===== config.mk =====
export PLATFORM = ihp-sg13g2
export DESIGN_NAME = pipelined_logic_unit
export DESIGN_NICKNAME = d
export VERILOG_FILES = /design/src/rtl/alu_pkg.sv /design/src/rtl/logic_op_core.sv /design/src/rtl/pipelined_logic_unit.sv
export SDC_FILE = /design/constraint.sdc
export NUM_CORES = 1
export LEC_CHECK = 0
export BUFFER_PORTS_ARGS = -buffer_cell sg13g2_buf_2
export CELL_PAD_IN_SITES_DETAIL_PLACEMENT = 1
export CELL_PAD_IN_SITES_GLOBAL_PLACEMENT = 1
export CORE_MARGIN = 20
export CORE_UTILIZATION = 27
export DETAILED_ROUTE_END_ITERATION = 6
export GPL_ROUTABILITY_DRIVEN = 0
export PLACE_DENSITY = 0.59
export SLEW_MARGIN = 20
export SYNTH_ARGS = -nofsm -noshare
export SYNTH_HDL_FRONTEND = slang
export SYNTH_SLANG_ARGS = --single-unit
export TNS_END_PERCENT = 20

===== constraint.sdc =====
create_clock -name clk -period 2.4 [get_ports clk]
set_input_delay 0.48 -clock clk [delete_from_list [all_inputs] [get_ports clk]]
set_output_delay 0.48 -clock clk [all_outputs]
set_load 0.02 [all_outputs]

===== src/rtl/alu_pkg.sv =====
// Shared definitions for the ALU logic lane: op encodings and accumulate FSM states.
package alu_pkg;

  localparam logic [2:0] OP_AND  = 3'd0;
  localparam logic [2:0] OP_OR   = 3'd1;
  localparam logic [2:0] OP_XOR  = 3'd2;
  localparam logic [2:0] OP_XNOR = 3'd3;
  localparam logic [2:0] OP_NAND = 3'd4;
  localparam logic [2:0] OP_NOR  = 3'd5;
  localparam logic [2:0] OP_NOT  = 3'd6;
  localparam logic [2:0] OP_ACC  = 3'd7;

  typedef enum logic {
    StIdle,
    StAcc
  } acc_state_e;

endpackage


===== src/rtl/logic_op_core.sv =====
// Purely combinational WIDTH-bit bitwise op mux; op 7 yields a ^ b (fold is added upstream).
module logic_op_core
  import alu_pkg::*;
#(
  parameter int unsigned WIDTH = 8
) (
  input  logic [2:0]       op,
  input  logic [WIDTH-1:0] a,
  input  logic [WIDTH-1:0] b,
  output logic [WIDTH-1:0] y
);

  always_comb begin
    y = '0;
    unique case (op)
      OP_AND:  y = a & b;
      OP_OR:   y = a | b;
      OP_XOR:  y = a ^ b;
      OP_XNOR: y = ~(a ^ b);
      OP_NAND: y = ~(a & b);
      OP_NOR:  y = ~(a | b);
      OP_NOT:  y = ~a;
      OP_ACC:  y = a ^ b;
    endcase
  end

endmodule


===== src/rtl/pipelined_logic_unit.sv =====
// Registered bitwise logic unit with valid/ready handshake, XOR-accumulate fold and
// zero/parity status flags.
module pipelined_logic_unit
  import alu_pkg::*;
#(
  parameter int unsigned WIDTH  = 8,
  parameter bit          ACC_EN = 1'b1
) (
  input  logic             clk,
  input  logic             rst_n,
  input  logic             in_valid,
  output logic             in_ready,
  input  logic [2:0]       op,
  input  logic [WIDTH-1:0] a,
  input  logic [WIDTH-1:0] b,
  input  logic             acc_first,
  input  logic             acc_last,
  output logic             out_valid,
  input  logic             out_ready,
  output logic [WIDTH-1:0] y,
  output logic             zero,
  output logic             parity,
  output logic             acc_busy
);

  logic             out_valid_q, out_valid_d;
  logic [WIDTH-1:0] y_q;
  logic             zero_q, parity_q;
  logic [WIDTH-1:0] acc_q;
  acc_state_e       state_q;

  logic             accept;
  logic             is_acc;
  logic             load_out;
  logic [WIDTH-1:0] core_y;
  logic [WIDTH-1:0] fold;
  logic [WIDTH-1:0] result;

  logic_op_core #(
    .WIDTH(WIDTH)
  ) u_core (
    .op(op),
    .a (a),
    .b (b),
    .y (core_y)
  );

  assign in_ready = !out_valid_q || out_ready;
  assign accept   = in_valid && in_ready;
  assign is_acc   = ACC_EN && (op == OP_ACC);
  assign fold     = (acc_first ? '0 : acc_q) ^ a ^ b;
  // Non-final fold beats update only the accumulator and produce no output beat.
  assign load_out = accept && (!is_acc || acc_last);
  assign result   = is_acc ? fold : core_y;

  always_comb begin
    out_valid_d = out_valid_q;
    if (load_out) begin
      out_valid_d = 1'b1;
    end else if (out_ready) begin
      out_valid_d = 1'b0;
    end
  end

  always_ff @(posedge clk or negedge rst_n) begin
    if (!rst_n) begin
      out_valid_q <= 1'b0;
      y_q         <= '0;
      zero_q      <= 1'b1;
      parity_q    <= 1'b0;
    end else begin
      out_valid_q <= out_valid_d;
      if (load_out) begin
        y_q      <= result;
        zero_q   <= ~|result;
        parity_q <= ^result;
      end
    end
  end

  if (ACC_EN) begin : g_acc
    acc_state_e       state_d;
    logic [WIDTH-1:0] acc_d;

    always_ff @(posedge clk or negedge rst_n) begin
      if (!rst_n) begin
        state_q <= StIdle;
        acc_q   <= '0;
      end else begin
        state_q <= state_d;
        acc_q   <= acc_d;
      end
    end

    always_comb begin
      state_d = state_q;
      acc_d   = acc_q;
      if (accept && is_acc) begin
        state_d = acc_last ? StIdle : StAcc;
        acc_d   = acc_last ? '0 : fold;
      end
    end
  end else begin : g_no_acc
    assign state_q = StIdle;
    assign acc_q   = '0;
  end

  always_comb begin
    acc_busy = (state_q == StAcc);
  end

  assign out_valid = out_valid_q;
  assign y         = y_q;
  assign zero      = zero_q;
  assign parity    = parity_q;

endmodule


# Yosys cells after proc, flatten, opt, wreduce, memory -nomap -nowiden
# Cells that the tools add are included.
totals:
  reg_bits: 20
  latch_bits: 0
  ram_bits: 0
  rom_bits: 0
  input_bits: 25
  output_inout_bits: 13
  word_cells: 42
  mem_count: 0
classes:
  n_addsub: 0
  mul: 0
  n_div: 0
  order_cmp: 0
  eq_ne: 7
  shift: 0
  muxes: 7
  bitwise: 9
  reduce_logical: 13
ops:
  columns: ["op", "count"]
  rows:
  - ["8-bit case mux with 7 select lines", 1]
  - ["8-bit inverter", 4]
  - ["8-bit two-way mux", 3]
  - ["8-bit bitwise XOR", 3]
  - ["3-bit == test, second input constant", 4]
  - ["8-bit bitwise AND", 1]
  - ["8-bit OR", 1]
  - ["8-bit OR reduction", 1]
  - ["8-bit parity", 1]
  - ["3-bit by 2-bit == test with 1-bit output, second input constant", 2]
  - ["3-bit by 1-bit == test with 1-bit output, second input constant", 1]
  - ["1-bit logical AND", 3]
  - ["1-bit zero test", 3]
  - ["3-bit zero test", 1]
  - ["1-bit two-way mux", 3]
  - ["1-bit logical OR", 2]
  - ["2-bit nonzero test", 1]
  - ["2-bit OR reduction", 1]

# Depth between registers and ports, before layout
# Gate-level depths: netlist (run 1).
logic_depth:
  depth_word: 6
  depth_mapped: 11

# Hierarchy
# Synthesis (run 1) repeated with hierarchy kept, for this count alone.
hier_totals:
  cells_unflattened: 264
  hier_area_um2: 3539.6
modules_own_cells:
  columns: ["module", "n_inst", "cells_per_inst", "area_each_um2", "seq_area_each_um2"]
  rows:
  - ["pipelined_logic_unit", 1, 138, 2159.1, 979.8]
  - ["logic_op_core", 1, 126, 1380.5, 0.0]

# Worst setup path before layout (run 1)
# OpenSTA, ideal clock, no wires.
synth_timing:
  kind: "input to register"
  from: "input op[2]"
  to: "register parity_q (netlist: parity)"
  setup_time_ps: 123
  t_arrival_ps: 1576
  t_required_ps: 2277
  setup_slack_ps: 701
  path_stages: 11
  n_path_buf: 2
  cell_sequence: "buf_16 > nor2_2 > buf_8 > a21oi_2 > and2_1 > a221oi_1 > nor3_1 > a221oi_1 > xnor2_1 > xnor2_1 > o21ai_1"
synth_between:
  elab_chain_len: 5
  elab_cells_between_ends: 15
synth_rtl:
  columns: ["item", "line", "rtl"]
  rows:
  - ["start, declared", "pipelined_logic_unit.sv:13", "input logic [2:0] op,"]
  - ["3-bit == test / 3-bit by 2-bit == test with 1-bit output (equally long branches)", "logic_op_core.sv:15, pipelined_logic_unit.sv:50", null]
  - ["2-bit OR reduction (no line)", null, null]
  - ["8-bit case mux with 7 select lines", "logic_op_core.sv:15", "unique case (op)"]
  - ["8-bit two-way mux", "pipelined_logic_unit.sv:54", "assign result = is_acc ? fold : core_y;"]
  - ["8-bit parity", "pipelined_logic_unit.sv:76", "parity_q <= ^result;"]
  - ["end signal, assigned", "pipelined_logic_unit.sv:76", null]
  - ["end, declared", "pipelined_logic_unit.sv:28", "logic zero_q, parity_q;"]
# Parallel ways exist; a longest one is shown, timed or not.
# A chain may end at the register's enable or synchronous reset.

# Worst setup path in the final report (run 1)
# Ends and elaborated chain as after synthesis.

==> results of run 1 <==
cell type report:
| type | instances | area [um2] |
|---|---|---|
| sequential | 20 | 979.8 |
| fill | 897 | 7936 |
| timing repair buffer | 57 | 486.3 |
| inverter | 13 | 72.58 |
| multi-input combinational | 198 | 1985 |
| clock buffer | 5 | 72.58 |
cells in the mapped netlist:
| library cell | instances |
|---|---|
| o21ai_1 | 28 |
| a21oi_1 | 22 |
| nand2_1 | 21 |
| dfrbpq_1 | 20 |
| nor2_1 | 16 |
| nor3_1 | 14 |
| inv_1 | 12 |
| xnor2_1 | 12 |
| and2_1 | 11 |
| nor2b_1 | 11 |
| nand2b_1 | 10 |
| a221oi_1 | 8 |
| nand3_1 | 8 |
| a22oi_1 | 7 |
| a21o_1 | 6 |
| xor2_1 | 6 |
| buf_8 | 3 |
| mux2_1 | 3 |
| nor4_1 | 3 |
| and3_1 | 2 |
| buf_1 | 2 |
| buf_2 | 2 |
| buf_4 | 2 |
| or4_2 | 2 |
| a21oi_2 | 1 |
| and4_1 | 1 |
| buf_16 | 1 |
| inv_2 | 1 |
| nand3b_1 | 1 |
| nand4_1 | 1 |
| nor2_2 | 1 |
| nor2b_2 | 1 |
| or2_1 | 1 |
| or3_1 | 1 |
kinds of logic (layout without fill, tap and decap cells):
group | after synthesis | after routing | synth area share (%)
AO/OA/AOI/OAI | 72 | 72 | 22.91
AND/OR/NAND/NOR | 105 | 105 | 29.01
XOR/XNOR | 18 | 18 | 8.127
buffers and inverters | 23 | 75 | 7.788
multiplexers | 3 | 3 | 1.693
flip-flops | 20 | 20 | 30.48
per-layer routing:
metal / vias to the layer above / share of wire, % / global-route usage (%)
Metal5: - / 0 / 0
Metal4: 0 / 0.37 / 0
Metal3: 6 / 40 / 7.020
Metal1: 967 / - / -
Metal2: 817 / 59 / 12.98
power groups by stage:
stage	sequential (uW)	clock, uW	combinational [uW]
6_report	556	149	304
4_1_cts	558	155	311
5_1_grt	562	165	341
3_5_place_dp	563	0	310
2_1_floorplan	583	0	183
3_3_place_gp	561	0	308
path summary, 6_finish.rpt:
kind,end,start,slack (ns)
max,parity,op[2],0.48
min reg2reg,parity,parity,0.28
max in group asynchronous,acc_q[5],rst_n,1.34
max reg2reg,parity,acc_q[1],1.11
min in group asynchronous,y[2],rst_n,0.52
min,parity,parity,0.28
critical path, cell delays in order:
cell and delay [ns]:
buf_2 0.10, buf_1 0.14, buf_2 0.14, buf_1 0.17, o21ai_1 0.10, a221oi_1 0.27, nand2b_1 0.15, a221oi_1 0.09
xnor2_1 0.14, xnor2_1 0.11, o21ai_1 0.08
through the flow:
stage	hold slack, ns	utilization (%)	cells
after floorplan	0.2605	-	241
after CTS	0.2868	31.18	293
final	0.2843	31.18	293
after global placement	0.2715	30.55	288
after detailed placement	0.2752	30.55	288
after global routing	0.3052	31.18	293
registers in the layout (all words and copies together), names as in the netlist:
register	count
zero	1
parity	1
out_valid	1
y	8
acc_q	8
acc_busy	1
==> impl_metrics.tcl, run 1 <==
set metrics [dict create \
    grt_max_degree 9 \
    vias 1790 \
    critPathRequiredTime_ns 2.46 \
    die_w_um 149.1 \
    min_path_cells 2 \
    core_area_um2 11530 \
    ctsHoldBuffers 0 \
    grt_overflow 0 \
    syn_inst 241 \
    pwr-share-clk_pct 14.8 \
    cts_resized 0 \
    synth-seq-cells 20 \
    cts_tree "built" \
    yosysTopAreaCellShare_pct 30.48 \
    grt_pass1_wl_mm 12.20 \
    critPathKind "input port to flip-flop" \
    cp_max_fo 8 \
    wl_mm 7.501 \
    setup_viol 0 \
    final.setup.tns_ns 0 \
    final_cell_mix "buf_2 (40), o21ai_1 (28), a21oi_1 (22)" \
    switchingPower_uw 263.2 \
    start_util_pct 27.88 \
    ir_drop_mv 3.549 \
    p_sw_share_pct 26.08 \
    clk_latency_ns 0.19 \
    cts_setup_buffers 0 \
    route.layer.metal2.wl_mm 4.435 \
    seqPwrFrac_pct 55.1 \
    area_growth_pct 11.85 \
    dp_hpwl_mm 6.237 \
    p_leak_uw 0.4819 \
    power_density_nw_per_um2 280.6 \
    yosysSeqAreaShare_pct 30.48 \
    power_uw 1009 \
    r2r_cells 9 \
    rsz0062_at_grt "no" \
    drtIter0Drc 90 \
    skew_ns 0.003495 \
    hp-class "flip-flop to flip-flop" \
    fmax_ghz 0.5206 \
    routedWlPerCell_um 25.60 \
    wl_metal3_mm 3.037 \
    stdcell_area_um2 3596 \
    port_buffers 37 \
    dpl-instance-area_um2 3524 \
    viasPerCell 6.109 \
    synthTopCellsByArea "dfrbpq_1 (30%), o21ai_1 (7.9%), a21oi_1 (6.2%)" \
    min_period_ns 1.921 \
    grt_antenna_before_repair 0 \
    ys_warn_count 1 \
    drtAntennaViolNets 0 \
    cts_buffers 5 \
    drc 0 \
    syn-cell-area_um2 3215 \
    die-area_um2 22240 \
    endpoint_kind "flip-flop" \
    p_int_uw 745.5 \
    cp-start-kind "input port" \
    grt_pass1_vias 1965 \
    drv_fanout 0 \
    final_common_cell "buf_2" \
    h-tree-depth 2 \
    dr.pass1.iters 4 \
    dr_wl_metal4_um 28 \
    diodes 0 \
    synth_fp_nets 266 \
    well_tap_count 0 \
    max_slew_margin_pct 84.31 \
    preCtsSetupSlack_ns 0.2892 \
    p_comb_share_pct 30.1 \
    worst_ep_arrival_time_ns 1.98 \
    clkTransAtPathRegs_ns 0.04 \
    hold_viol 0 \
    outcome "finished clean" \
    clock_sinks 20 \
    ios 38 \
    synth.avg_cell_area_um2 13.34 \
    nets 320 \
    clock_path_buffers 2 \
    ys_types 34 \
    track_usage_pct 4.817 \
    cap_violations 0 \
    layout-drive-gt1-share_pct 17.41 \
    die_h_um 149.1 \
    yosysTopAreaCell "dfrbpq_1" \
    setup_ws_ns 0.4792 \
    cts_root_buffer "buf_4" \
    period_share_pct 80.03 \
    drv_slew 0 \
    rows 28 \
    worst_pin_slew_ns 0.3935 \
]
No activity file was read; power rests on OpenSTA's default activity.
==> run 2: changes to the inputs <==
Settings changed: PLACE_DENSITY 0.59 to 0.61.
Clock period 2.4 ns to 1.73 ns, I/O delays scaled along.
==> run 2 against run 1 <==
Against the previous run: hold slack gained 0.0064 ns; combinational power up 54%; sequential power rose by 39%.
==> impl_metrics.tcl, run 2 (synthesized netlist as in run 1, its figures left out) <==
set metrics [dict create \
    fmax_ghz 0.6411 \
    ir_drop_mv 3.108 \
    period_share_pct 90.17 \
    worst_ep_arrival_time_ns 1.63 \
    drtIter0Drc 83 \
    die-area_um2 22240 \
    ios 38 \
    rows 28 \
    dr.pass1.iters 4 \
    start_util_pct 27.88 \
    drtAntennaViolNets 0 \
    cap_violations 0 \
    power_density_nw_per_um2 370.3 \
    placedCellCount 319 \
    die_w_um 149.1 \
    critPathKind "input port to flip-flop" \
    die_h_um 149.1 \
    grt_pass1_vias 2067 \
    cts_setup_buffers 0 \
    drv_fanout 0 \
    endpoint_kind "flip-flop" \
    drc 0 \
    regArea_um2 979.8 \
    area_growth_pct 21.84 \
    cts_buffers 5 \
    diodes 0 \
    grt_overflow 0 \
    grt_antenna_before_repair 0 \
    p_leak_uw 0.4584 \
    cp_max_fo 8 \
    min_period_ns 1.560 \
    critPathRequiredTime_ns 1.80 \
    core_area_um2 11530 \
    rsz0062_at_grt "no" \
    dp_hpwl_mm 6.707 \
    cts_resized 0 \
    final_common_cell "buf_2" \
    well_tap_count 0 \
    stdcell_area_um2 3917 \
    cp-start-kind "input port" \
    outcome "finished clean" \
    max_slew_margin_pct 89.65 \
    nets 351 \
    viasPerCell 5.824 \
    port_buffers 37 \
    fin_cells 324 \
    hold_viol 0 \
    grt_pass1_wl_mm 12.92 \
    clkTransAtPathRegs_ns 0.04 \
    setup_viol 0 \
    track_usage_pct 5.045 \
    hp-class "flip-flop to flip-flop" \
    dpl-instance-area_um2 3845 \
    grt_max_degree 9 \
    n_fill_cell 903 \
    final.setup.tns_ns 0 \
    routedWlPerCell_um 24.58 \
    vias 1887 \
    layout-drive-gt1-share_pct 18.83 \
    cts_root_buffer "buf_4" \
    cts_tree "built" \
    final_util_pct 33.97 \
    final_cell_mix "buf_2 (44), buf_1 (38), o21ai_1 (28)" \
    multi_input_area_um2 1985 \
    power_uw 1451 \
    clock_sinks 20 \
    clk_latency_ns 0.19 \
    clock_path_buffers 2 \
    h-tree-depth 2 \
    skew_ns 0.005392 \
    wl_mm 7.965 \
    ctsHoldBuffers 0 \
    worst_pin_slew_ns 0.2596 \
    drv_slew 0 \
]
run 2: path summary, 6_finish.rpt:
path                       slack [ns]  cells past startpoint     start        to
min                              0.29                      2  acc_q[7]  acc_q[7]
max reg2reg                      0.51                      7  acc_q[6]    parity
min in group asynchronous        0.39                      1     rst_n      y[6]
min reg2reg                      0.29                      2  acc_q[7]  acc_q[7]
max                              0.17                     11     op[1]    parity
max in group asynchronous        1.05                      2     rst_n  acc_q[5]
run 2: per-layer routing:
layer / vias up / track usage (%) / wire length, um
Metal5: - / 0 / 0
Metal4: 0 / 0 / 36
Metal3: 8 / 7.453 / 3235
Metal2: 850 / 13.46 / 4693
Metal1: 1029 / - / -
run 2: critical path, cell delays in order:
cell and delay [ns]:
buf_2 0.09, inv_1 0.17, buf_1 0.13, o21ai_1 0.05, nor2b_1 0.07, a21oi_1 0.18, nor2_1 0.08, a221oi_1 0.18
xor2_1 0.16, xnor2_1 0.11, o21ai_1 0.06
run 2: report_power, final:
part,total (uW),internal [uW],switching [uW]
Sequential,774,745,28.3
Combinational,469,214,255
Clock,208,106,101
run 2: cell type report:
type                       count  share of cell area, %
clock buffer                   5                  1.853
multi-input combinational    198                  50.67
sequential                    20                  25.01
inverter                      13                  1.853
timing repair buffer          88                  20.61
run 2: stage by stage:
stage / setup WS (ns) / hold WS, ns
2_1_floorplan: 0.1647 / 0.2605
4_1_cts: 0.1577 / 0.2901
3_3_place_gp: -0.03609 / 0.2734
5_1_grt: 0.003468 / 0.3100
3_5_place_dp: -0.03576 / 0.2782
6_report: 0.1701 / 0.2907
==> run 3: changes to the inputs <==
--- a/config.mk
+++ b/config.mk
@@ -14,5 +14,5 @@
 export GPL_ROUTABILITY_DRIVEN = 0
 export PLACE_DENSITY = 0.61
-export SLEW_MARGIN = 20
+export SLEW_MARGIN = 30
 export SYNTH_ARGS = -nofsm -noshare
 export SYNTH_HDL_FRONTEND = slang
==> constraint.sdc (replaced) <==
create_clock -name clk -period 1.73 [get_ports clk]
set_input_delay 0.346 -clock clk [delete_from_list [all_inputs] [get_ports clk]]
set_output_delay 0.346 -clock clk [all_outputs]
set_load 0.1 [all_outputs]
==> run 3 against run 2 <==
Against the previous run: flip-flop and latch count did not move; clock skew fell by 0.0019 ns; routed wire length fell by 0.54%; fmax is 3.2% lower; critical path depth unchanged; cell count increased by 0.62%; critical path type unchanged; highest routed layer unchanged.
==> impl_metrics.tcl, run 3 (synthesized netlist as in run 1, its figures left out) <==
set metrics [dict create \
    worst_ep_arrival_time_ns 1.67 \
    drv_slew 0 \
    drtIter0Drc 55 \
    final_util_pct 34.33 \
    final_cell_mix "buf_2 (49), buf_1 (34), o21ai_1 (28)" \
    grt_antenna_before_repair 0 \
    grt_pass1_vias 1982 \
    hold_viol 0 \
    drc 0 \
    max_slew_margin_pct 89.68 \
    clk_latency_ns 0.19 \
    track_usage_pct 4.972 \
    clock_sinks 20 \
    cp-start-kind "input port" \
    rsz0062_at_grt "no" \
    placedCellCount 318 \
    cts_root_buffer "buf_4" \
    cp_max_fo 5 \
    vias 1858 \
    preCtsSetupSlack_ns -0.06818 \
    clock_path_buffers 2 \
    ios 38 \
    area_growth_pct 23.14 \
    nets 350 \
    well_tap_count 0 \
    grt_overflow 0 \
    ctsHoldBuffers 0 \
    port_buffers 37 \
    cap_violations 0 \
    setup_ws_ns 0.1180 \
    cts_resized 0 \
    drv_fanout 0 \
    h-tree-depth 2 \
    wl_mm 7.922 \
    fmax_ghz 0.6203 \
    cts_buffers 5 \
    power_density_nw_per_um2 417.7 \
    n_fill_cell 908 \
    min_period_ns 1.612 \
    setup_viol 0 \
    cts_tree "built" \
    die_h_um 149.1 \
    core_area_um2 11530 \
    grt_max_degree 9 \
    endpoint_kind "flip-flop" \
    critPathKind "input port to flip-flop" \
    drtAntennaViolNets 0 \
    dr.pass1.iters 4 \
    clkTransAtPathRegs_ns 0.04 \
    dp_hpwl_mm 6.698 \
    cts_setup_buffers 0 \
    start_util_pct 27.88 \
    worst_pin_slew_ns 0.2587 \
    period_share_pct 93.18 \
    final_common_cell "buf_2" \
    ir_drop_mv 4.990 \
    outcome "finished clean" \
    p_leak_uw 0.4556 \
    routedWlPerCell_um 24.30 \
    die_w_um 149.1 \
    rows 28 \
    layout-drive-gt1-share_pct 20.86 \
    viasPerCell 5.699 \
    die-area_um2 22240 \
    diodes 0 \
    hp-class "flip-flop to flip-flop" \
    fin_cells 326 \
    skew_ns 0.003513 \
    critPathRequiredTime_ns 1.79 \
    grt_pass1_wl_mm 12.45 \
]
## run 3: routing by layer
layer   vias up  global-route usage, %  routed length (um)
Metal1     1033                      -                   -
Metal2      821                  13.15                4717
Metal3        4                  7.437                3179
Metal4        0                      0                  26
Metal5        -                      0                   0
## run 3: area by class of cell
class	count	area [um2]	area share (%)
Multi-Input combinational cell	198	1985	50.14
Timing Repair Buffer	87	825.6	20.85
Sequential cell	20	981.6	24.79
Clock buffer	8	94.35	2.383
Inverter	13	72.58	1.833
## run 3: critical path, stage by stage
cell      delay (ns)
buf_2           0.10
buf_8           0.09
nor2b_2         0.12
buf_1           0.10
a21oi_1         0.07
a221oi_1        0.26
or3_1           0.16
nand3b_1        0.11
xor2_1          0.13
xnor2_1         0.10
o21ai_1         0.08
## run 3: worst paths after layout
| kind | slack [ns] | endpoint | cells past startpoint | start |
|---|---|---|---|---|
| setup / recovery | 0.12 | parity | 11 | op[2] |
| hold / removal | 0.29 | acc_q[3] | 2 | acc_q[3] |
| setup reg to reg | 0.50 | parity | 9 | acc_q[1] |
| hold reg to reg | 0.29 | acc_q[3] | 2 | acc_q[3] |
| max in group asynchronous | 1.02 | acc_q[7] | 2 | rst_n |
| min in group asynchronous | 0.41 | y[4] | 1 | rst_n |
## run 3: power breakdown
| group | internal (uW) | switching [uW] | total, uW |
|---|---|---|---|
| Clock | 126 | 106 | 232 |
| Sequential | 746 | 28.9 | 775 |
| Combinational | 220 | 426 | 647 |
## run 3: through the flow
step	instance area, um2	hold slack [ns]	setup TNS [ns]	power [uW]
after detailed placement	3865	0.2786	-0.06818	1437
after global routing	3959	0.3091	0	1740
final	3959	0.2884	0	1654
after CTS	3959	0.2923	0	1670
after global placement	3865	0.2723	-0.03773	1428
after floorplan	3217	0.2605	0	1236
